The PDK used here is ASAP7 with modified .lib files: the timing, capacitance and power values were changed, while the .lef, .gds and wire RC files are unchanged. All results below are for the modified .lib, and differ from what the original PDK gives.

### src/rtl/cache_ctrl_pkg.sv
// Shared definitions for the cache controller.
//   state_e        : controller FSM states
//   S_CNT_DEFAULT  : default width of the saturating performance counters
//   ctrl_t         : bundle of datapath control strobes
//   ctrl_default() : control values that apply when no state asserts anything
package cache_ctrl_pkg;

  localparam int S_CNT_DEFAULT = 16;

  typedef enum logic [2:0] {
    ST_IDLE      = 3'd0,
    ST_TAG_CHECK = 3'd1,
    ST_WRITEBACK = 3'd2,
    ST_FILL      = 3'd3,
    ST_REREAD    = 3'd4
  } state_e;

  typedef struct packed {
    logic upstream_resp;
    logic downstream_read;
    logic downstream_write;
    logic cache_read;
    logic cache_load_en;
    logic downstream_address_sel;
    logic ld_wb;
    logic ld_LRU;
    logic new_dirty;
    logic wb_required;
  } ctrl_t;

  // The data array is always being read so tag/valid/dirty status is ready
  // for the next tag check; every other strobe idles low.
  function automatic ctrl_t ctrl_default();
    ctrl_t c;
    c            = '0;
    c.cache_read = 1'b1;
    return c;
  endfunction

endpackage

### src/rtl/cache_control_core_sat_counter.sv
// Saturating up-counter used for the cache performance statistics.
//   clk      : clock, rising edge
//   rst      : synchronous active-high reset, clears the count
//   inc_i    : increment request for this cycle
//   count_o  : current count; sticks at all-ones instead of wrapping
module sat_counter #(
  parameter int W = 16
) (
  input  logic         clk,
  input  logic         rst,
  input  logic         inc_i,
  output logic [W-1:0] count_o
);

  localparam logic [W-1:0] ONE = W'(1);

  logic [W-1:0] count_q;
  logic [W-1:0] count_d;

  always_comb begin
    count_d = count_q;
    if (inc_i && (count_q != '1)) begin
      count_d = count_q + ONE;
    end
  end

  always_ff @(posedge clk) begin
    if (rst) begin
      count_q <= '0;
    end else begin
      count_q <= count_d;
    end
  end

  assign count_o = count_q;

endmodule

### src/rtl/cache_control_core.sv
// Cache controller FSM: sequences tag check, dirty-line writeback, line fill
// and re-read for one upstream request at a time, and keeps hit / miss /
// writeback statistics.
//   clk, rst                         : clock, synchronous active-high reset
//   upstream_read, upstream_write    : request strobes, held until upstream_resp
//   upstream_resp                    : one-cycle completion pulse
//   downstream_read/_write           : line fill / writeback requests
//   downstream_resp                  : downstream completion pulse
//   hit, valid, dirty                : datapath status for the buffered address
//   cache_read ... wb_required       : datapath control strobes
//   hit_count, miss_count, wb_count  : saturating performance counters
module cache_control_core
  import cache_ctrl_pkg::*;
#(
  parameter int s_cnt = S_CNT_DEFAULT
) (
  input  logic             clk,
  input  logic             rst,
  input  logic             upstream_read,
  input  logic             upstream_write,
  output logic             upstream_resp,
  output logic             downstream_read,
  output logic             downstream_write,
  input  logic             downstream_resp,
  input  logic             hit,
  input  logic             valid,
  input  logic             dirty,
  output logic             cache_read,
  output logic             cache_load_en,
  output logic             downstream_address_sel,
  output logic             ld_wb,
  output logic             ld_LRU,
  output logic             new_dirty,
  output logic             wb_required,
  output logic [s_cnt-1:0] hit_count,
  output logic [s_cnt-1:0] miss_count,
  output logic [s_cnt-1:0] wb_count
);

  state_e state_q;
  state_e state_d;

  // Set once a fill has completed for the current request: the tag check
  // that follows is the same request, so a miss there is not counted again.
  logic   refill_q;
  logic   refill_d;

  ctrl_t  ctrl;
  logic   is_write;
  logic   inc_hit;
  logic   inc_miss;
  logic   inc_wb;

  // A request with both strobes high is handled as a write.
  assign is_write = upstream_write;

  always_comb begin
    ctrl     = ctrl_default();
    state_d  = state_q;
    refill_d = refill_q;
    inc_hit  = 1'b0;
    inc_miss = 1'b0;
    inc_wb   = 1'b0;

    unique case (state_q)
      ST_IDLE: begin
        refill_d = 1'b0;
        if (upstream_read || upstream_write) begin
          state_d = ST_TAG_CHECK;
        end
      end

      ST_TAG_CHECK: begin
        if (hit) begin
          ctrl.upstream_resp = 1'b1;
          ctrl.ld_LRU        = 1'b1;
          if (is_write) begin
            ctrl.cache_load_en = 1'b1;
            ctrl.new_dirty     = 1'b1;
          end
          inc_hit  = 1'b1;
          refill_d = 1'b0;
          state_d  = ST_IDLE;
        end else if (valid && dirty) begin
          // Victim is dirty: capture it into the writeback buffer first.
          ctrl.ld_wb       = 1'b1;
          ctrl.wb_required = 1'b1;
          inc_miss         = !refill_q;
          inc_wb           = !refill_q;
          state_d          = ST_WRITEBACK;
        end else begin
          inc_miss = !refill_q;
          state_d  = ST_FILL;
        end
      end

      ST_WRITEBACK: begin
        // Address mux selects the victim's address for the writeback.
        ctrl.downstream_write       = 1'b1;
        ctrl.downstream_address_sel = 1'b1;
        if (downstream_resp) begin
          state_d = ST_FILL;
        end
      end

      ST_FILL: begin
        ctrl.downstream_read = 1'b1;
        if (downstream_resp) begin
          // Fill data lands in the array as a clean line.
          ctrl.cache_load_en = 1'b1;
          ctrl.new_dirty     = 1'b0;
          refill_d           = 1'b1;
          state_d            = ST_REREAD;
        end
      end

      ST_REREAD: begin
        // One cycle for the array to present the freshly filled line.
        state_d = ST_TAG_CHECK;
      end

      default: begin
        state_d = ST_IDLE;
      end
    endcase

    // Reset kills any in-flight transaction immediately: no array write,
    // no statistics update and no downstream request in the reset cycle.
    if (rst) begin
      ctrl     = ctrl_default();
      inc_hit  = 1'b0;
      inc_miss = 1'b0;
      inc_wb   = 1'b0;
    end
  end

  always_ff @(posedge clk) begin
    if (rst) begin
      state_q  <= ST_IDLE;
      refill_q <= 1'b0;
    end else begin
      state_q  <= state_d;
      refill_q <= refill_d;
    end
  end

  assign upstream_resp          = ctrl.upstream_resp;
  assign downstream_read        = ctrl.downstream_read;
  assign downstream_write       = ctrl.downstream_write;
  assign cache_read             = ctrl.cache_read;
  assign cache_load_en          = ctrl.cache_load_en;
  assign downstream_address_sel = ctrl.downstream_address_sel;
  assign ld_wb                  = ctrl.ld_wb;
  assign ld_LRU                 = ctrl.ld_LRU;
  assign new_dirty              = ctrl.new_dirty;
  assign wb_required            = ctrl.wb_required;

  sat_counter #(.W(s_cnt)) u_hit_cnt (
    .clk     (clk),
    .rst     (rst),
    .inc_i   (inc_hit),
    .count_o (hit_count)
  );

  sat_counter #(.W(s_cnt)) u_miss_cnt (
    .clk     (clk),
    .rst     (rst),
    .inc_i   (inc_miss),
    .count_o (miss_count)
  );

  sat_counter #(.W(s_cnt)) u_wb_cnt (
    .clk     (clk),
    .rst     (rst),
    .inc_i   (inc_wb),
    .count_o (wb_count)
  );

endmodule

### config.mk
export PLATFORM = asap7
export DESIGN_NAME = cache_control_core
export DESIGN_NICKNAME = d
export VERILOG_FILES = /design/src/rtl/cache_ctrl_pkg.sv /design/src/rtl/cache_control_core_sat_counter.sv /design/src/rtl/cache_control_core.sv
export SDC_FILE = /design/constraint.sdc
export NUM_CORES = 1
export LEC_CHECK = 0
export BUFFER_PORTS_ARGS = -buffer_cell BUFx2_ASAP7_75t_R
export CAP_MARGIN = 30
export CORE_ASPECT_RATIO = 0.7
export CORE_MARGIN = 1
export CORE_UTILIZATION = 40
export CORNER = TC
export CTS_CLUSTER_DIAMETER = 25
export DETAILED_ROUTE_END_ITERATION = 6
export PLACE_DENSITY_LB_ADDON = 0.1
export RECOVER_POWER = 25
export SYNTH_ARGS = -nofsm -noshare
export SYNTH_HDL_FRONTEND = slang
export SYNTH_SLANG_ARGS = --single-unit
export TC_NLDM_LIB_FILES = /design/modified/asap7sc7p5t_AO_RVT_TT_nldm_211120.lib /design/modified/asap7sc7p5t_INVBUF_RVT_TT_nldm_220122.lib /design/modified/asap7sc7p5t_OA_RVT_TT_nldm_211120.lib /design/modified/asap7sc7p5t_SIMPLE_RVT_TT_nldm_211120.lib /design/modified/asap7sc7p5t_SEQ_RVT_TT_nldm_220123.lib
### constraint.sdc
# times in ps, capacitances in fF
create_clock -name clk -period 550 [get_ports clk]
set_input_delay 137.5 -clock clk [delete_from_list [all_inputs] [get_ports clk]]
set_output_delay 137.5 -clock clk [all_outputs]
set_load 1 [all_outputs]
### asap7_excerpts/config.mk
# Excerpt of asap7/config.mk
# The design's config.mk overrides what is set with ?=.
export DONT_USE_CELLS          = *x1p*_ASAP7* *xp*_ASAP7*
export DONT_USE_CELLS          += SDF* ICG*
export IO_PLACER_H             ?= M4
export IO_PLACER_V             ?= M5
export MIN_ROUTING_LAYER       ?= M2
export MIN_CLK_ROUTING_LAYER   ?= M4
export MAX_ROUTING_LAYER       ?= M7
### asap7_excerpts/tech.lef
# Excerpt of asap7/lef/asap7_tech_1x_201209.lef
LAYER M2
  TYPE ROUTING ;
  DIRECTION HORIZONTAL ;
  WIDTH 0.018 ;
  PITCH 0.045 0.036 ;
END M2
LAYER M3
  TYPE ROUTING ;
  DIRECTION VERTICAL ;
  PITCH 0.036 ;
  WIDTH 0.018 ;
END M3
LAYER M4
  TYPE ROUTING ;
  DIRECTION HORIZONTAL ;
  PITCH 0.048 ;
  WIDTH 0.024 ;
END M4
LAYER M5
  TYPE ROUTING ;
  DIRECTION VERTICAL ;
  PITCH 0.048 ;
  WIDTH 0.024 ;
END M5
LAYER M6
  TYPE ROUTING ;
  DIRECTION HORIZONTAL ;
  PITCH 0.064 ;
  WIDTH 0.032 ;
END M6
LAYER M7
  TYPE ROUTING ;
  DIRECTION VERTICAL ;
  PITCH 0.064 ;
  WIDTH 0.032 ;
  TYPE ROUTING ;
  DIRECTION VERTICAL ;
END M7
# Excerpt of asap7/lef/asap7sc7p5t_28_R_1x_220121a.lef
SITE asap7sc7p5t
  CLASS CORE ;
  SIZE 0.054 BY 0.270 ;
END asap7sc7p5t
### asap7_excerpts/setRC.tcl
# Excerpt of asap7/setRC.tcl
# kohm/um and fF/um, for estimates until the routed wires are extracted.
set_layer_rc -layer M2 -resistance 4.62311E-02 -capacitance 1.84542E-01
set_layer_rc -layer M3 -resistance 3.63251E-02 -capacitance 1.53955E-01
set_layer_rc -layer M4 -resistance 2.03083E-02 -capacitance 1.89434E-01
set_layer_rc -layer M5 -resistance 1.93005E-02 -capacitance 1.71593E-01
set_layer_rc -layer M6 -resistance 1.18619E-02 -capacitance 1.76146E-01
set_layer_rc -layer M7 -resistance 1.25311E-02 -capacitance 1.47030E-01
set_wire_rc -signal -resistance 3.23151E-02 -capacitance 1.73323E-01
set_wire_rc -clock -resistance 5.13971E-02 -capacitance 1.44549E-01
### asap7_excerpts/modified/cells.lib
/* modified .lib (not the original values) */
/* An excerpt, not the whole library; the values are the modified ones that the flow read. It holds,
   for a selection of cell families, the type with the most instances after synthesis (run 1). It
   also covers part of the worst setup path after layout (run 1). Some of that path's arcs have
   their delay table, with only the index points near the path's slews and loads. The other tables
   are samples, cut to their first index points. All files have the units and conditions of the
   first. Other cells, attributes and tables are omitted. */
/* /design/modified/asap7sc7p5t_AO_RVT_TT_nldm_211120.lib (modified) */
library (asap7sc7p5t_AO_RVT_TT_nldm_211120) {
  delay_model : table_lookup;
  capacitive_load_unit (1,ff);
  leakage_power_unit : "1pW";
  time_unit : "1ps";
  voltage_unit : "1V";
  input_threshold_pct_fall : 50;
  input_threshold_pct_rise : 50;
  nom_voltage : 0.7;
  output_threshold_pct_fall : 50;
  output_threshold_pct_rise : 50;
  slew_lower_threshold_pct_fall : 10;
  slew_lower_threshold_pct_rise : 10;
  slew_upper_threshold_pct_fall : 90;
  slew_upper_threshold_pct_rise : 90;
  lu_table_template (delay_template_7x7_x1) {
    variable_1 : input_net_transition;
    variable_2 : total_output_net_capacitance;
  }
  cell (AO21x1_ASAP7_75t_R) {
    area : 0.08748;
    leakage_power () {
      value : 182;
    }
    pin (Y) {
      direction : output;
      function : "(A1 * A2) + (B)";
      timing () {
        related_pin : "A1";
        timing_sense : positive_unate;
        timing_type : combinational;
        cell_rise (delay_template_7x7_x1) {
          index_1 ("5, 10, 20");
          index_2 ("0.72, 1.44, 2.88");
          values ( \
            "16.6602, 19.9302, 25.8721", \
            "17.7672, 21.0356, 26.9721", \
            "19.8007, 23.0725, 29.0211" \
          );
        }
      }
    }
    pin (A1) {
      direction : input;
      capacitance : 0.461501;
      rise_capacitance : 0.461501;
      fall_capacitance : 0.454408;
    }
    pin (A2) {
      direction : input;
      capacitance : 0.473117;
      rise_capacitance : 0.473117;
      fall_capacitance : 0.472776;
    }
    pin (B) {
      direction : input;
      capacitance : 0.473712;
      rise_capacitance : 0.468543;
      fall_capacitance : 0.473712;
    }
  }
}
/* /design/modified/asap7sc7p5t_INVBUF_RVT_TT_nldm_220122.lib (modified) */
library (asap7sc7p5t_INVBUF_RVT_TT_nldm_211120) {
  lu_table_template (delay_template_7x7_x1) {
    variable_1 : input_net_transition;
    variable_2 : total_output_net_capacitance;
  }
  power_lut_template (power_template_7x7_x1) {
    variable_1 : input_transition_time;
    variable_2 : total_output_net_capacitance;
  }
  cell (BUFx2_ASAP7_75t_R) {
    area : 0.0729;
    leakage_power () {
      value : 154.161;
    }
    pin (Y) {
      direction : output;
      function : "A";
      timing () {
        related_pin : "A";
        timing_sense : positive_unate;
        timing_type : combinational;
        cell_rise (delay_template_7x7_x1) {
          index_1 ("5, 10, 20");
          index_2 ("1.44, 2.88, 5.76");
          values ( \
            "17.9961, 21.5194, 27.8686", \
            "19.8851, 23.3345, 29.7999", \
            "23.3181, 26.7908, 33.1119" \
          );
        }
        cell_fall (delay_template_7x7_x1) {
          index_1 ("5, 10, 20, 40, 80");
          index_2 ("5.76, 11.52, 23.04");
          values ( \
            "28.1195, 38.2816, 58.0584", \
            "29.9125, 40.0751, 59.8881", \
            "33.6163, 43.886, 63.6892", \
            "40.641, 50.8446, 70.5597", \
            "50.5058, 60.8196, 80.7056" \
          );
        }
      }
      internal_power () {
        related_pin : "A";
        rise_power (power_template_7x7_x1) {
          index_1 ("5, 10, 20");
          index_2 ("1.44, 2.88, 5.76");
          values ( \
            "0.111228, 0.116547, 0.12135", \
            "0.108895, 0.113772, 0.119212", \
            "0.104039, 0.107153, 0.110645" \
          );
        }
      }
    }
    pin (A) {
      direction : input;
      capacitance : 0.560993;
      rise_capacitance : 0.560993;
      fall_capacitance : 0.560941;
    }
  }
  cell (BUFx3_ASAP7_75t_R) {
    area : 0.08748;
    pin (Y) {
      direction : output;
      function : "A";
      timing () {
        related_pin : "A";
        timing_sense : positive_unate;
        timing_type : combinational;
        cell_rise (delay_template_7x7_x1) {
          index_1 ("20, 40");
          index_2 ("11.52, 23.04, 46.08");
          values ( \
            "36.4993, 52.6347, 84.7042", \
            "42.2394, 58.3576, 90.274" \
          );
        }
      }
    }
    pin (A) {
      direction : input;
      capacitance : 0.661069;
      rise_capacitance : 0.661069;
      fall_capacitance : 0.661044;
    }
  }
  cell (INVx1_ASAP7_75t_R) {
    area : 0.04374;
    leakage_power () {
      value : 54.2283;
    }
    pin (Y) {
      direction : output;
      function : "!A";
      timing () {
        related_pin : "A";
        timing_sense : negative_unate;
        timing_type : combinational;
        cell_rise (delay_template_7x7_x1) {
          index_1 ("40, 80");
          index_2 ("0.72, 1.44, 2.88");
          values ( \
            "17.5727, 23.1824, 31.6244", \
            "23.6139, 31.4981, 43.3896" \
          );
        }
      }
      internal_power () {
        related_pin : "A";
        rise_power (power_template_7x7_x1) {
          index_1 ("5, 10");
          index_2 ("0.72, 1.44, 2.88");
          values ( \
            "0.0948293, 0.0973105, 0.0989867", \
            "0.0906649, 0.0930056, 0.0937225" \
          );
        }
      }
    }
    pin (A) {
      direction : input;
      capacitance : 0.576533;
      rise_capacitance : 0.576533;
      fall_capacitance : 0.576272;
    }
  }
}
/* /design/modified/asap7sc7p5t_OA_RVT_TT_nldm_211120.lib (modified) */
library (asap7sc7p5t_OA_RVT_TT_nldm_211120) {
  lu_table_template (delay_template_7x7_x1) {
    variable_1 : input_net_transition;
    variable_2 : total_output_net_capacitance;
  }
  cell (OA211x2_ASAP7_75t_R) {
    area : 0.11664;
    leakage_power () {
      value : 320.061;
    }
    pin (Y) {
      direction : output;
      function : "(A1 * B * C) + (A2 * B * C)";
      timing () {
        related_pin : "A1";
        timing_sense : positive_unate;
        timing_type : combinational;
        cell_rise (delay_template_7x7_x1) {
          index_1 ("5, 10");
          index_2 ("1.44, 2.88, 5.76");
          values ( \
            "15.6295, 18.1169, 22.2698", \
            "16.4666, 18.9571, 23.1051" \
          );
        }
      }
    }
    pin (A1) {
      direction : input;
      capacitance : 0.390474;
      rise_capacitance : 0.386498;
      fall_capacitance : 0.390474;
    }
    pin (A2) {
      direction : input;
      capacitance : 0.413526;
      rise_capacitance : 0.413321;
      fall_capacitance : 0.413526;
    }
    pin (B) {
      direction : input;
      capacitance : 0.31505;
      rise_capacitance : 0.31505;
      fall_capacitance : 0.310039;
    }
    pin (C) {
      direction : input;
      capacitance : 0.323563;
      rise_capacitance : 0.323563;
      fall_capacitance : 0.316685;
    }
  }
}
/* /design/modified/asap7sc7p5t_SIMPLE_RVT_TT_nldm_211120.lib (modified) */
library (asap7sc7p5t_SIMPLE_RVT_TT_nldm_211120) {
  lu_table_template (delay_template_7x7_x1) {
    variable_1 : input_net_transition;
    variable_2 : total_output_net_capacitance;
  }
  cell (AND3x1_ASAP7_75t_R) {
    area : 0.08748;
    leakage_power () {
      value : 115.874;
    }
    pin (Y) {
      direction : output;
      function : "(A * B * C)";
    }
    pin (A) {
      direction : input;
      capacitance : 0.436419;
      rise_capacitance : 0.435935;
      fall_capacitance : 0.436419;
    }
    pin (B) {
      direction : input;
      capacitance : 0.409231;
      rise_capacitance : 0.409231;
      fall_capacitance : 0.400415;
    }
    pin (C) {
      direction : input;
      capacitance : 0.408695;
      rise_capacitance : 0.408695;
      fall_capacitance : 0.399065;
    }
  }
  cell (AND4x1_ASAP7_75t_R) {
    area : 0.10206;
    pin (Y) {
      direction : output;
      function : "(A * B * C * D)";
      timing () {
        related_pin : "D";
        timing_sense : positive_unate;
        timing_type : combinational;
        cell_rise (delay_template_7x7_x1) {
          index_1 ("80, 160");
          index_2 ("0.72, 1.44");
          values ( \
            "24.6819, 27.4265", \
            "28.3652, 31.2275" \
          );
        }
      }
    }
    pin (A) {
      direction : input;
      capacitance : 0.440019;
      rise_capacitance : 0.439163;
      fall_capacitance : 0.440019;
    }
    pin (B) {
      direction : input;
      capacitance : 0.408866;
      rise_capacitance : 0.408866;
      fall_capacitance : 0.400465;
    }
    pin (C) {
      direction : input;
      capacitance : 0.406485;
      rise_capacitance : 0.406485;
      fall_capacitance : 0.396707;
    }
    pin (D) {
      direction : input;
      capacitance : 0.420156;
      rise_capacitance : 0.420156;
      fall_capacitance : 0.410553;
    }
  }
  cell (NAND2x1_ASAP7_75t_R) {
    area : 0.08748;
    leakage_power () {
      value : 106.746;
    }
    pin (Y) {
      direction : output;
      function : "(!A) + (!B)";
      timing () {
        related_pin : "A";
        timing_sense : negative_unate;
        timing_type : combinational;
        cell_rise (delay_template_7x7_x1) {
          index_1 ("5, 10, 20");
          index_2 ("0.72, 1.44");
          values ( \
            "6.22626, 8.00478", \
            "7.2555, 9.0924", \
            "9.45042, 11.2527" \
          );
        }
      }
    }
    pin (A) {
      direction : input;
      capacitance : 1.0892;
      rise_capacitance : 1.0892;
      fall_capacitance : 1.04937;
    }
    pin (B) {
      direction : input;
      capacitance : 1.08936;
      rise_capacitance : 1.08773;
      fall_capacitance : 1.08936;
    }
  }
  cell (NOR2x1_ASAP7_75t_R) {
    area : 0.08748;
    leakage_power () {
      value : 125.556;
    }
    pin (Y) {
      direction : output;
      function : "(!A * !B)";
      timing () {
        related_pin : "A";
        timing_sense : negative_unate;
        timing_type : combinational;
        cell_rise (delay_template_7x7_x1) {
          index_1 ("5, 10, 20");
          index_2 ("0.72, 1.44, 2.88");
          values ( \
            "8.35653, 10.8827, 15.8593", \
            "9.71036, 12.2565, 17.2589", \
            "11.8598, 14.693, 19.7223" \
          );
        }
      }
    }
    pin (A) {
      direction : input;
      capacitance : 1.00136;
      rise_capacitance : 0.963743;
      fall_capacitance : 1.00136;
    }
    pin (B) {
      direction : input;
      capacitance : 1.01718;
      rise_capacitance : 1.01718;
      fall_capacitance : 1.01471;
    }
  }
  cell (OR4x1_ASAP7_75t_R) {
    area : 0.10206;
    leakage_power () {
      value : 151.006;
    }
    pin (Y) {
      direction : output;
      function : "(A) + (B) + (C) + (D)";
      timing () {
        related_pin : "A";
        timing_sense : positive_unate;
        timing_type : combinational;
        cell_rise (delay_template_7x7_x1) {
          index_1 ("5, 10");
          index_2 ("0.72, 1.44");
          values ( \
            "13.4965, 16.5622", \
            "15.1914, 18.2426" \
          );
        }
      }
    }
    pin (A) {
      direction : input;
      capacitance : 0.572328;
      rise_capacitance : 0.572328;
      fall_capacitance : 0.568798;
    }
    pin (B) {
      direction : input;
      capacitance : 0.529781;
      rise_capacitance : 0.519431;
      fall_capacitance : 0.529781;
    }
    pin (C) {
      direction : input;
      capacitance : 0.525866;
      rise_capacitance : 0.515548;
      fall_capacitance : 0.525866;
    }
    pin (D) {
      direction : input;
      capacitance : 0.544543;
      rise_capacitance : 0.5326;
      fall_capacitance : 0.544543;
    }
  }
  cell (TIEHIx1_ASAP7_75t_R) {
    area : 0.04374;
    leakage_power () {
      value : 1.06974;
    }
    pin (H) {
      direction : output;
      function : "1";
    }
  }
  cell (XNOR2x2_ASAP7_75t_R) {
    area : 0.16038;
    leakage_power () {
      value : 546.4;
    }
    pin (Y) {
      direction : output;
      function : "(A * B) + (!A * !B)";
      timing () {
        related_pin : "A";
        timing_sense : positive_unate;
        timing_type : combinational;
        when : "B";
        cell_rise (delay_template_7x7_x1) {
          index_1 ("5, 10, 20");
          index_2 ("1.44, 2.88");
          values ( \
            "14.9705, 17.4971", \
            "15.7599, 18.286", \
            "17.2968, 19.8146" \
          );
        }
      }
    }
    pin (A) {
      direction : input;
      capacitance : 0.807304;
      rise_capacitance : 0.803766;
      fall_capacitance : 0.807304;
    }
    pin (B) {
      direction : input;
      capacitance : 0.780489;
      rise_capacitance : 0.780489;
      fall_capacitance : 0.693689;
    }
  }
}
/* /design/modified/asap7sc7p5t_SEQ_RVT_TT_nldm_220123.lib (modified) */
library (asap7sc7p5t_SEQ_RVT_TT_nldm_220123) {
  lu_table_template (delay_template_7x7) {
    variable_1 : input_net_transition;
    variable_2 : total_output_net_capacitance;
  }
  power_lut_template (passive_power_template_7x1) {
    variable_1 : input_transition_time;
  }
  cell (DFFHQNx1_ASAP7_75t_R) {
    area : 0.2916;
    leakage_power () {
      value : 287.171;
    }
    pin (QN) {
      direction : output;
      function : "IQN";
      timing () {
        related_pin : "CLK";
        timing_sense : non_unate;
        timing_type : rising_edge;
        cell_rise (delay_template_7x7) {
          index_1 ("5, 10, 20");
          index_2 ("0.72, 1.44, 2.88");
          values ( \
            "46.4167, 51.2409, 59.098", \
            "48.1252, 52.9548, 60.8135", \
            "51.3509, 56.1819, 64.0397" \
          );
        }
      }
    }
    pin (CLK) {
      direction : input;
      capacitance : 0.43201;
      rise_capacitance : 0.431765;
      fall_capacitance : 0.43201;
      internal_power () {
        when : "(!D * !QN)";
        fall_power (passive_power_template_7x1) {
          index_1 ("5, 10, 20");
          values ( \
            "0.361517, 0.359355, 0.355639" \
          );
        }
      }
    }
    pin (D) {
      direction : input;
      capacitance : 0.508528;
      rise_capacitance : 0.508528;
      fall_capacitance : 0.505692;
    }
    ff (IQN,IQNN) {
      clocked_on : "CLK";
      next_state : "!D";
    }
  }
}
(results with the modified .lib)
-- Word level (Yosys, flattened, before mapping)
Cells that the tools add are included.
- register bits: 52
- output and inout port bits: 58
- input bits: 8
- word-level logic and storage cells: 61
- reduce and logical (&&, ||, !) cells: 10
- add/subtract/negate cells: 3
- mux-type cells: 32
- equal/unequal tests: 11
- operator list (operator ; number):
    $add A16 B1 Y16 const B ; 3
    $ne A16 B16 Y1 const B ; 3
    $mux W1 ; 22
    $pmux W3 S5 ; 1
    $mux W10 ; 1
    $mux W3 ; 3
    $ne A2 B2 Y1 const B ; 4
    $eq A3 B2 Y1 const B ; 2
    $mux W2 ; 3
    $reduce_and A3 Y1 ; 2
    $logic_and A1 B1 Y1 ; 4
    $eq A3 B1 Y1 const B ; 1
    $eq A3 B3 Y1 const B ; 1
    $logic_not A3 Y1 ; 1
    $pmux W1 S3 ; 1
    $reduce_bool A3 Y1 ; 1
    $pmux W1 S2 ; 1
    $logic_not A1 Y1 ; 1
    $logic_or A1 B1 Y1 ; 1

-- Longest topological paths before layout
Gate-level depths: netlist (run 1).
- depth in word-level cells: 6
- depth in mapped cells: 9
- gate-level depth less buffers: 6

-- By module
A second synthesis (run 1) with hierarchy kept.
- cell total of the unflattened synthesis: 330
- area, all modules: 44.382 sq um
- modules (own cells, without submodules) (module ; area each (sq um) ; instances ; sequential area each (sq um) ; cells each):
    sat_counter ; 13.020 ; 3 ; 4.666 ; 94
    cache_control_core ; 5.322 ; 1 ; 1.166 ; 48

-- Least setup slack after synthesis (run 1)
No wires, ideal clock.
- path type: input -> output
- start point: in rst
- end point: out downstream_write
- stages on the path: 6
- data required time: 412.5 ps
- slack: 126.2 ps
- data arrival time: 286.3 ps
- path through: BUFx2 > INVx1 > BUFx2 > AND4x1 > BUFx2 > BUFx2
- cells in the longest elaborated chain, start to end: 1
- ends and longest elaborated chain (what ; RTL line ; source):
    start, declared ; cache_control_core.sv:18 ; input logic rst,
    $mux W10 ; cache_control_core.sv:129 ; if (rst) begin
    end, declared ; cache_control_core.sv:23 ; output logic downstream_write,
No other way between the ends.

-- Worst setup path in the final report (run 1)
Ends and elaborated chain as after synthesis.

-- Use of the excerpt's cells after synthesis (run 1)
- cells by type (cell ; number ; area (sq um)):
    INVx1 ; 58 ; 2.537
    DFFHQNx1 ; 52 ; 15.163
    BUFx2 ; 35 ; 2.552
    AND3x1 ; 25 ; 2.187
    AO21x1 ; 25 ; 2.187
    NOR2x1 ; 21 ; 1.837
    NAND2x1 ; 20 ; 1.750
    OR4x1 ; 19 ; 1.939
    AND4x1 ; 11 ; 1.123
    XNOR2x2 ; 10 ; 1.604
    OA211x2 ; 5 ; 0.583
    BUFx3 ; 2 ; 0.175
    TIEHIx1 ; 1 ; 0.044
    types not in the excerpt (18) ; 86 ; 9.287
    all cells ; 370 ; 42.967

-- Slew, load and delay along the final worst setup path (run 1)
Extracted parasitics: loads include the wires, and delays are computed at the effective capacitance, not at the whole load.
- path type: input -> output
- arrival at the input port: 137.5 ps
- arcs (cell ; pins ; edges ; wire delay to the input (ps) ; slew at the input (ps) ; load capacitance (fF) ; arc delay (ps) ; arrival at the output (ps)):
    BUFx2 ; A->Y ; fall->fall ; 0.0 ; 0.1 ; 10.30 ; 33.1 ; 170.7
    BUFx2 ; A->Y ; fall->fall ; 2.1 ; 44.7 ; 10.47 ; 49.2 ; 222.0
    INVx1 ; A->Y ; fall->rise ; 2.1 ; 45.4 ; 1.21 ; 22.4 ; 246.5
    BUFx3 ; A->Y ; rise->rise ; 0.1 ; 25.2 ; 24.13 ; 52.5 ; 299.1
    AND4x1 ; D->Y ; rise->rise ; 4.4 ; 85.8 ; 1.31 ; 27.2 ; 330.6
    BUFx2 ; A->Y ; rise->rise ; 0.1 ; 13.2 ; 1.15 ; 20.3 ; 351.0
- data arrival time: 351.1 ps
- data required time: 412.5 ps
- slack: 61.4 ps

(results with the modified .lib)
==> results of run 1 <==
## through the flow
| step | instance area, µm² | hold slack (ps) | power [W] |
|---|---|---|---|
| after floorplan | 43.0 | 52.3 | 0.0000842 |
| after global placement | 46.3 | 55.3 | 0.0000866 |
| after detailed placement | 46.3 | 56.0 | 0.0000868 |
| after CTS | 47.2 | 55.6 | 0.000137 |
| after global routing | 47.2 | 58.3 | 0.000140 |
| final | 47.2 | 55.2 | 0.000136 |
## Yosys cell counts, types with 10 or more instances
cell type,n,share of area [%]
OR4x1,19,4.5
XNOR2x2,10,3.7
AND4x1,11,2.6
BUFx2,35,5.9
AND2x2,18,3.7
DFFHQNx1,52,35
NOR2x1,21,4.3
AO21x1,25,5.1
OR3x1,17,3.5
INVx1,58,5.9
AND3x1,25,5.1
NAND2x1,20,4.1
## cell type report
cell class	count	area [µm²]
Fill cell	574	55.9
Multi-Input combinational cell	216	21.8
Sequential cell	52	15.2
Timing Repair Buffer	66	4.83
Inverter	60	2.65
Tap cell	62	1.81
Clock buffer	6	0.714
Clock inverter	2	0.160
Tie cell	1	0.0437
## logic make-up after synthesis
group	after synthesis
buf+inv	101
xor+xnor	10
simple gates	156
other cells	1
flops	52
compound gates	50
## registers in the layout, indices dropped and copies added (netlist names)
signal              flops
u_hit_cnt.count_o      16
u_miss_cnt.count_o     16
u_wb_cnt.count_o       16
state_q                 3
refill_q                1
## power by group
part,internal (W),total (W),switching (W)
Combinational,0.00000415,0.0000112,0.00000698
Clock,0.0000167,0.0000521,0.0000354
Sequential,0.0000708,0.0000723,0.00000146
Total,0.0000917,0.000136,0.0000438
## worst reg2reg max path: cells and delay by family, from the launching register on
| kind | cells | stage delay, ps |
|---|---|---|
| AO/OA/AOI/OAI | 1 | 14 |
| buffers and inverters | 1 | 23 |
| flip-flops | 1 | 80 |
| AND/OR/NAND/NOR | 3 | 180 |
## per-layer routing
metal | up-vias | part of all wire (%) | wire, µm
M1 | 1281 | - | -
M6 | 0 | 0 | 0
M2 | 1637 | 48 | 410
M5 | 0 | 3.9 | 33
M3 | 172 | 39 | 328
M4 | 46 | 8.6 | 73
M7 | - | 0 | 0
## path summary, 6_finish.rpt
check / from / to / slack, ps / cells past startpoint
setup reg to reg: state_q[2]$_SDFFE_PP0P_ / u_hit_cnt.count_o[15]$_SDFFE_PP0P_ / 241 / 5
hold reg to reg: u_wb_cnt.count_o[15]$_SDFFE_PP0P_ / u_wb_cnt.count_o[15]$_SDFFE_PP0P_ / 55 / 1
hold / removal: u_wb_cnt.count_o[15]$_SDFFE_PP0P_ / u_wb_cnt.count_o[15]$_SDFFE_PP0P_ / 55 / 1
setup / recovery: rst / downstream_write / 61 / 6
## placed cells by master (no fill, tap or decap)
| cell | instances |
|---|---|
| AOI211x1 | 1 |
| OA211x2 | 5 |
| TIEHIx1 | 1 |
| BUFx4 | 5 |
| OR3x1 | 17 |
| BUFx3 | 1 |
| XNOR2x2 | 10 |
| AND2x2 | 18 |
| AND3x1 | 25 |
| NOR2x1 | 21 |
| BUFx2 | 65 |
| AND5x1 | 6 |
| NAND2x1 | 20 |
| OAI22x1 | 1 |
| INVx4 | 1 |
| NAND3x1 | 4 |
| DFFHQNx1 | 52 |
| AOI21x1 | 8 |
| BUFx10 | 1 |
| AO31x2 | 1 |
| OAI21x1 | 3 |
| AND4x1 | 11 |
| AND3x2 | 1 |
| AO32x1 | 1 |
| OR4x1 | 19 |
| NOR3x1 | 2 |
| AO21x1 | 25 |
| OR5x1 | 8 |
| INVx1 | 59 |
| OA21x2 | 5 |
| INVx3 | 2 |
| OR2x2 | 4 |
==> impl_metrics.ini, run 1 <==
[pwr]
powerDensity_nw_per_um2 = 2880
max-vdd-ir-drop_mv = 1.15
power_leakage_nw = 60.2

[critical_path]
crit_buf_inv = 5
cp_max_fo = 41
crit_top_cell = BUFx2
crit_arrival_ps = 351
cpMaxStageDelayCell = BUFx3
critPathMaxStageDelay_ps = 53
crit_path_cell_trace = BUFx2 > BUFx2 > INVx1 > BUFx3 > AND4x1 > BUFx2
critPathLaunchType = input pin
crit_type = input pin to primary output
crit_family = buffers and inverters
required_ps = 413
end_kind = primary output

[global_route]
grtUsageTotal_pct = 6.84
grtUsagem2_pct = 18.0
grt_max_degree = 42
grt_pass1_wl_um = 1360
busiest_layer = M2
grt_overflow = 0
use_m3_pct = 10.8
grt_pass1_vias = 2835
use_m4_pct = 2.73

[logic_synthesis]
synth-xor-area-share_pct = 3.73
synthAdderAreaFrac_pct = 0
ys_warn_count = 1
synth_cells = 370
async_flop_share_pct = 0
synth-simple-area-share_pct = 34.8
synth_area_per_cell_um2 = 0.116
ys_types = 31
synth_seq_cells = 52
ys_seq_area_share_pct = 35.3
synth_comb_area_leader = simple AND/OR/NAND/NOR gates
synthesis.nets = 378
synth_compound_area_share_pct = 12.2
syn_area_um2 = 43.0
dominantRegCellSynth = DFFHQNx1

[die]
start_util_pct = 41.7
die_w_um = 14.4
dieHeight_um = 10.7
core_um2 = 103
die_area_um2 = 154
ios = 66
rows = 31

[clocking]
clockBufferDepth = 2
postCtsSetupRepairBufs = 0
cts_resized = 0
cts-root-buf = BUFx4
cts_hold_buf = 0
htree_levels = 2
clk_latency_ps = 62
path_clk_slew_ps = 30
cts_buffers = 5
cts_tree = done
clock_sinks = 52

[sta]
max_freq_mhz = 2050
fin_skew_ps = 3.68
max_slew.worst_pin.slew_ps = 86.8
slew_headroom_pct = 72.9
final_max_slew_viol_count = 0
finalSetupViolations = 0
period_minus_slack_ps = 489
final-hold-violation-count = 0
fin_crit_sh_pct = 88.8
rsz0062_at_grt = no
fin_ws_ps = 61.4
tns_ps = 0

[routing]
ant_nets = 0
vias = 3136
drc = 0
drt_iter0_markers = 106
routed_wl_um = 846
vias_per_cell = 6.74
dr.pass1.iters = 4
post_drt_wl_per_cell_um = 1.82

[place]
post-place-ws_ps = 72.3
port_buffers = 64
dp_hpwl_um = 658
dp_cells = 457
place.gp.congestion = 0.539

[finish]
finish.net_count = 410
drive_above_1_share_pct = 29.5
stdcell_count = 465
syn2layout_area_growth_pct = 9.74
antenna-diode-count = 0
post-route-util_pct = 45.8

[worst_hold_path]
min_path_type = flip-flop to flip-flop

[outcome]
outcome = completed

[job]
max_cap_violations = 0
Note: power is estimated with default switching activity, not from simulation.
==> inputs of run 2 (changes only) <==
--- a/config.mk
+++ b/config.mk
@@ -9,12 +9,14 @@
 export CAP_MARGIN = 30
 export CORE_ASPECT_RATIO = 0.7
 export CORE_MARGIN = 1
-export CORE_UTILIZATION = 40
+export CORE_UTILIZATION = 30
 export CORNER = TC
 export CTS_CLUSTER_DIAMETER = 25
 export DETAILED_ROUTE_END_ITERATION = 6
+export GPL_TIMING_DRIVEN = 0
 export PLACE_DENSITY_LB_ADDON = 0.1
 export RECOVER_POWER = 25
+export SLEW_MARGIN = 40
 export SYNTH_ARGS = -nofsm -noshare
 export SYNTH_HDL_FRONTEND = slang
 export SYNTH_SLANG_ARGS = --single-unit
(results with the modified .lib)
==> run 2 against run 1 <==
  * Setup slack worse by 1.4 ps
  * Total power is 0.41% lower
  * Largest power group unchanged
  * Highest routed layer unchanged
  * Largest cell class unchanged
  * Critical path depth is 2 higher
==> impl_metrics.ini, run 2 (synthesis results as in run 1) <==
[pwr]
max-vdd-ir-drop_mv = 0.951
power_leakage_nw = 66.3
powerDensity_nw_per_um2 = 2680

[critical_path]
crit_path_cell_trace = BUFx2 > BUFx2 > INVx1 > BUFx2 > AND4x1 > BUFx2 > BUFx2 > BUFx2
crit_buf_inv = 7
path_depth = 8
critPathMaxStageDelay_ps = 44
cpMaxStageDelayCell = BUFx2
end_kind = primary output
crit_family = buffers and inverters
crit_arrival_ps = 353
critPathLaunchType = input pin
crit_top_cell = BUFx2
cp_max_fo = 10
crit_type = input pin to primary output
required_ps = 413
ff2ff_path_depth = 7

[routing]
vias_per_cell = 6.42
drc = 0
dr.pass1.iters = 3
m2_length_um = 477
ant_nets = 0
post_drt_wl_per_cell_um = 1.85
drt_iter0_markers = 33
vias = 3302
wl_m4_um = 79
dr_wl_m3_um = 366
routed_wl_um = 951

[sta]
rsz0062_at_grt = no
final_max_slew_viol_count = 0
fin_ws_ps = 59.9
slew_headroom_pct = 78.4
finalSetupViolations = 0
fin_skew_ps = 3.48
tns_ps = 0
max_freq_mhz = 2040
max_slew.worst_pin.slew_ps = 69.1
fin_crit_sh_pct = 89.1
final-hold-violation-count = 0
period_minus_slack_ps = 490

[die]
dieHeight_um = 12.0
rows = 36
start_util_pct = 31.0
die_w_um = 16.3
die_area_um2 = 196
ios = 66
core_um2 = 139

[clocking]
cts_buffers = 5
clk_latency_ps = 62
postCtsSetupRepairBufs = 0
clockBufferDepth = 2
htree_levels = 2
cts-root-buf = BUFx4
cts_hold_buf = 0
cts_tree = done
cts_resized = 0
clock_sinks = 52
path_clk_slew_ps = 28

[finish]
antenna-diode-count = 0
layout_commonest_cell = BUFx2
finish.net_count = 449
final_cell_mix = BUFx2, INVx1, DFFHQNx1, AO21x1, AND3x1
nFillCells = 716
final_area_um2 = 50.4
post-route-util_pct = 36.4
syn2layout_area_growth_pct = 17.3
drive_above_1_share_pct = 35.7
stdcell_count = 514

[place]
place.gp.congestion = 0.531
placed_area_um2 = 49.7
dp_hpwl_um = 734
port_buffers = 64
dp_cells = 506
post-place-ws_ps = 59.1

[global_route]
grt_pass1_wl_um = 1490
grtUsageTotal_pct = 5.85
grt_pass1_vias = 3047
grt_max_degree = 15
grt_overflow = 0

[job]
max_cap_violations = 0

[worst_hold_path]
min_path_type = flip-flop to flip-flop
min_path_cells = 1

[outcome]
outcome = completed
-- run 2: cell types whose count changed in the layout (fill, tap and decap cells not counted) --
cell	before	now
BUFx10	1	0
INVx3	2	1
BUFx6f	0	2
BUFx2	65	103
INVx4	1	0
BUFx8	0	1
BUFx3	1	2
-- run 2: area by class of cell --
| cell class | instances | area, µm² | share of cell area [%] |
|---|---|---|---|
| plain buffers | 41 | 3.16 | 6.28 |
| tie cells | 1 | 0.0437 | 0.0868 |
| clock buffers | 8 | 0.831 | 1.65 |
| multi-input cells | 216 | 21.8 | 43.2 |
| flip-flops and latches | 52 | 15.2 | 30.1 |
| well taps | 72 | 2.10 | 4.17 |
| inverters | 60 | 2.65 | 5.26 |
| repair buffers | 64 | 4.67 | 9.26 |
-- run 2: path summary, 6_finish.rpt --
path	start	end	slack, ps
worst max register to register	state_q[2]$_SDFFE_PP0P_	u_hit_cnt.count_o[14]$_SDFFE_PP0P_	239
worst min register to register	u_miss_cnt.count_o[15]$_SDFFE_PP0P_	u_miss_cnt.count_o[15]$_SDFFE_PP0P_	54
worst max-delay path	rst	downstream_write	60
worst min-delay path	u_miss_cnt.count_o[15]$_SDFFE_PP0P_	u_miss_cnt.count_o[15]$_SDFFE_PP0P_	54
-- run 2: power breakdown --
part / total, W / internal, W / switching (W)
logic: 0.0000125 / 0.00000475 / 0.00000767
clock network: 0.0000503 / 0.0000168 / 0.0000336
registers: 0.0000722 / 0.0000708 / 0.00000140
total: 0.000135 / 0.0000923 / 0.0000426
-- run 2: metal layers --
layer  track usage (%)  up-vias  share of wire [%]
M7                   0        -                  0
M6                   0        0                  0
M5                1.37        0                2.8
M4                2.45       37                8.3
M3                9.32      155                 38
M2                15.8     1751                 50
M1                   -     1359                  -
-- run 2: metrics by stage --
step           total power [W]  hold slack [ps]
2_1_floorplan        0.0000842             52.3
3_3_place_gp         0.0000881             54.7
3_5_place_dp         0.0000881             55.0
4_1_cts               0.000137             54.8
5_1_grt               0.000141             56.1
6_report              0.000135             54.2
==> inputs of run 3 (changes only) <==
--- a/config.mk
+++ b/config.mk
@@ -15,7 +15,7 @@
 export DETAILED_ROUTE_END_ITERATION = 6
 export GPL_TIMING_DRIVEN = 0
 export PLACE_DENSITY_LB_ADDON = 0.1
-export RECOVER_POWER = 25
+export RECOVER_POWER = 50
 export SLEW_MARGIN = 40
 export SYNTH_ARGS = -nofsm -noshare
 export SYNTH_HDL_FRONTEND = slang
(results with the modified .lib)
==> run 3 against run 2 <==
  * Die area did not move
  * Flip-flop and latch count did not move
  * Setup slack barely moved
  * Clock power barely moved
  * Clock-buffer cell count did not move
  * Worst hold slack did not move
  * First-iteration DRC count did not move
  * Critical path depth did not move
==> impl_metrics.ini, run 3 (synthesis results as in run 1) <==
[place]
dp_hpwl_um = 734
port_buffers = 64
place.gp.congestion = 0.531
post-place-ws_ps = 59.1

[routing]
dr.pass1.iters = 3
routed_wl_um = 952
vias = 3297
drc = 0
drt_iter0_markers = 33
vias_per_cell = 6.41
ant_nets = 0
post_drt_wl_per_cell_um = 1.85

[worst_hold_path]
min_path_cells = 1
min_path_type = flip-flop to flip-flop

[finish]
nFillCells = 716
final_cell_mix = BUFx2, INVx1, DFFHQNx1, AO21x1, AND3x1
antenna-diode-count = 0
drive_above_1_share_pct = 35.7
finish.net_count = 449
syn2layout_area_growth_pct = 17.1
layout_commonest_cell = BUFx2

[critical_path]
ff2ff_path_depth = 8
crit_type = input pin to primary output
regToRegEndpoint = u_wb_cnt.count_o[3]$_SDFFE_PP0P_
critPathLaunchType = input pin
cp_max_fo = 10
startpoint = rst
r2r_slack_ps = 222
end_kind = primary output
crit_arrival_ps = 353
critPathCapture = downstream_write
required_ps = 413
r2r_start = u_wb_cnt.count_o[4]$_SDFFE_PP0P_

[die]
die_area_um2 = 196
start_util_pct = 31.0
die_w_um = 16.3
dieHeight_um = 12.0
core_um2 = 139
rows = 36
ios = 66

[global_route]
grt_overflow = 0
grtUsageTotal_pct = 5.85
grt_max_degree = 15
grt_pass1_wl_um = 1490
grt_pass1_vias = 3047

[sta]
tns_ps = 0
rsz0062_at_grt = no
max_freq_mhz = 2040
fin_ws_ps = 59.9
final_max_slew_viol_count = 0
fin_crit_sh_pct = 89.1
period_minus_slack_ps = 490
finalSetupViolations = 0
final-hold-violation-count = 0
max_slew.worst_pin.slew_ps = 69.1
fin_skew_ps = 3.48
slew_headroom_pct = 78.4

[clocking]
clock_sinks = 52
path_clk_slew_ps = 28
htree_levels = 2
cts-root-buf = BUFx4
cts_buffers = 5
clockBufferDepth = 2
clk_latency_ps = 62
postCtsSetupRepairBufs = 0
cts_hold_buf = 0
cts_tree = done
cts_resized = 0

[pwr]
max-vdd-ir-drop_mv = 0.951
powerDensity_nw_per_um2 = 2680
power_leakage_nw = 65.9
total_power_w = 0.000135

[job]
max_cap_violations = 0

[outcome]
outcome = completed
-- run 3: layer usage --
metal	track usage, %	routed length (µm)
M6	0	0
M3	9.32	366
M4	2.45	79
M7	0	0
M5	1.37	27
M2	15.8	477
-- run 3: worst min path at each step --
| stage | start | end | slack [ps] |
|---|---|---|---|
| after detailed placement | u_miss_cnt.count_o[15]$_SDFFE_PP0P_ | u_miss_cnt.count_o[15]$_SDFFE_PP0P_ | 55 |
| after CTS | u_miss_cnt.count_o[15]$_SDFFE_PP0P_ | u_miss_cnt.count_o[15]$_SDFFE_PP0P_ | 55 |
| after floorplan | u_wb_cnt.count_o[4]$_SDFFE_PP0P_ | u_wb_cnt.count_o[4]$_SDFFE_PP0P_ | 52 |
| after global placement | u_miss_cnt.count_o[15]$_SDFFE_PP0P_ | u_miss_cnt.count_o[15]$_SDFFE_PP0P_ | 55 |
| final | u_miss_cnt.count_o[15]$_SDFFE_PP0P_ | u_miss_cnt.count_o[15]$_SDFFE_PP0P_ | 54 |
| after global routing | u_wb_cnt.count_o[4]$_SDFFE_PP0P_ | u_wb_cnt.count_o[4]$_SDFFE_PP0P_ | 56 |
-- run 3: cell type report --
cell class	count	area (µm²)	share of cell area, %
sequential	52	15.2	30.1
clock buffer	8	0.831	1.65
buffer	41	3.08	6.11
timing repair buffer	64	4.67	9.27
tie	1	0.0437	0.0869
multi-input combinational	216	21.8	43.3
tap	72	2.10	4.17
inverter	60	2.65	5.27
-- run 3: report_power, final --
part           internal (W)  switching [W]  leakage (nW)
combinational    0.00000472     0.00000766          50.6
sequential        0.0000708     0.00000140          14.2
clock             0.0000168      0.0000336          1.10
total             0.0000923      0.0000426          65.9
-- run 3: through the flow --
step | util [%] | cells | hold WS, ps | area, µm²
2_1_floorplan | - | 370 | 52.3 | 43.0
3_3_place_gp | 35.9 | 506 | 54.7 | 49.7
3_5_place_dp | 35.9 | 506 | 55.0 | 49.7
4_1_cts | 36.5 | 514 | 54.8 | 50.6
5_1_grt | 36.3 | 514 | 56.1 | 50.3
6_report | 36.3 | 514 | 54.2 | 50.3
-- run 3: worst max-delay path, cell delays in order --
cell    delay [ps]
BUFx2           17
BUFx2           36
INVx1           37
BUFx2           44
AND4x1          23
BUFx2           20
BUFx2           18
BUFx2           18
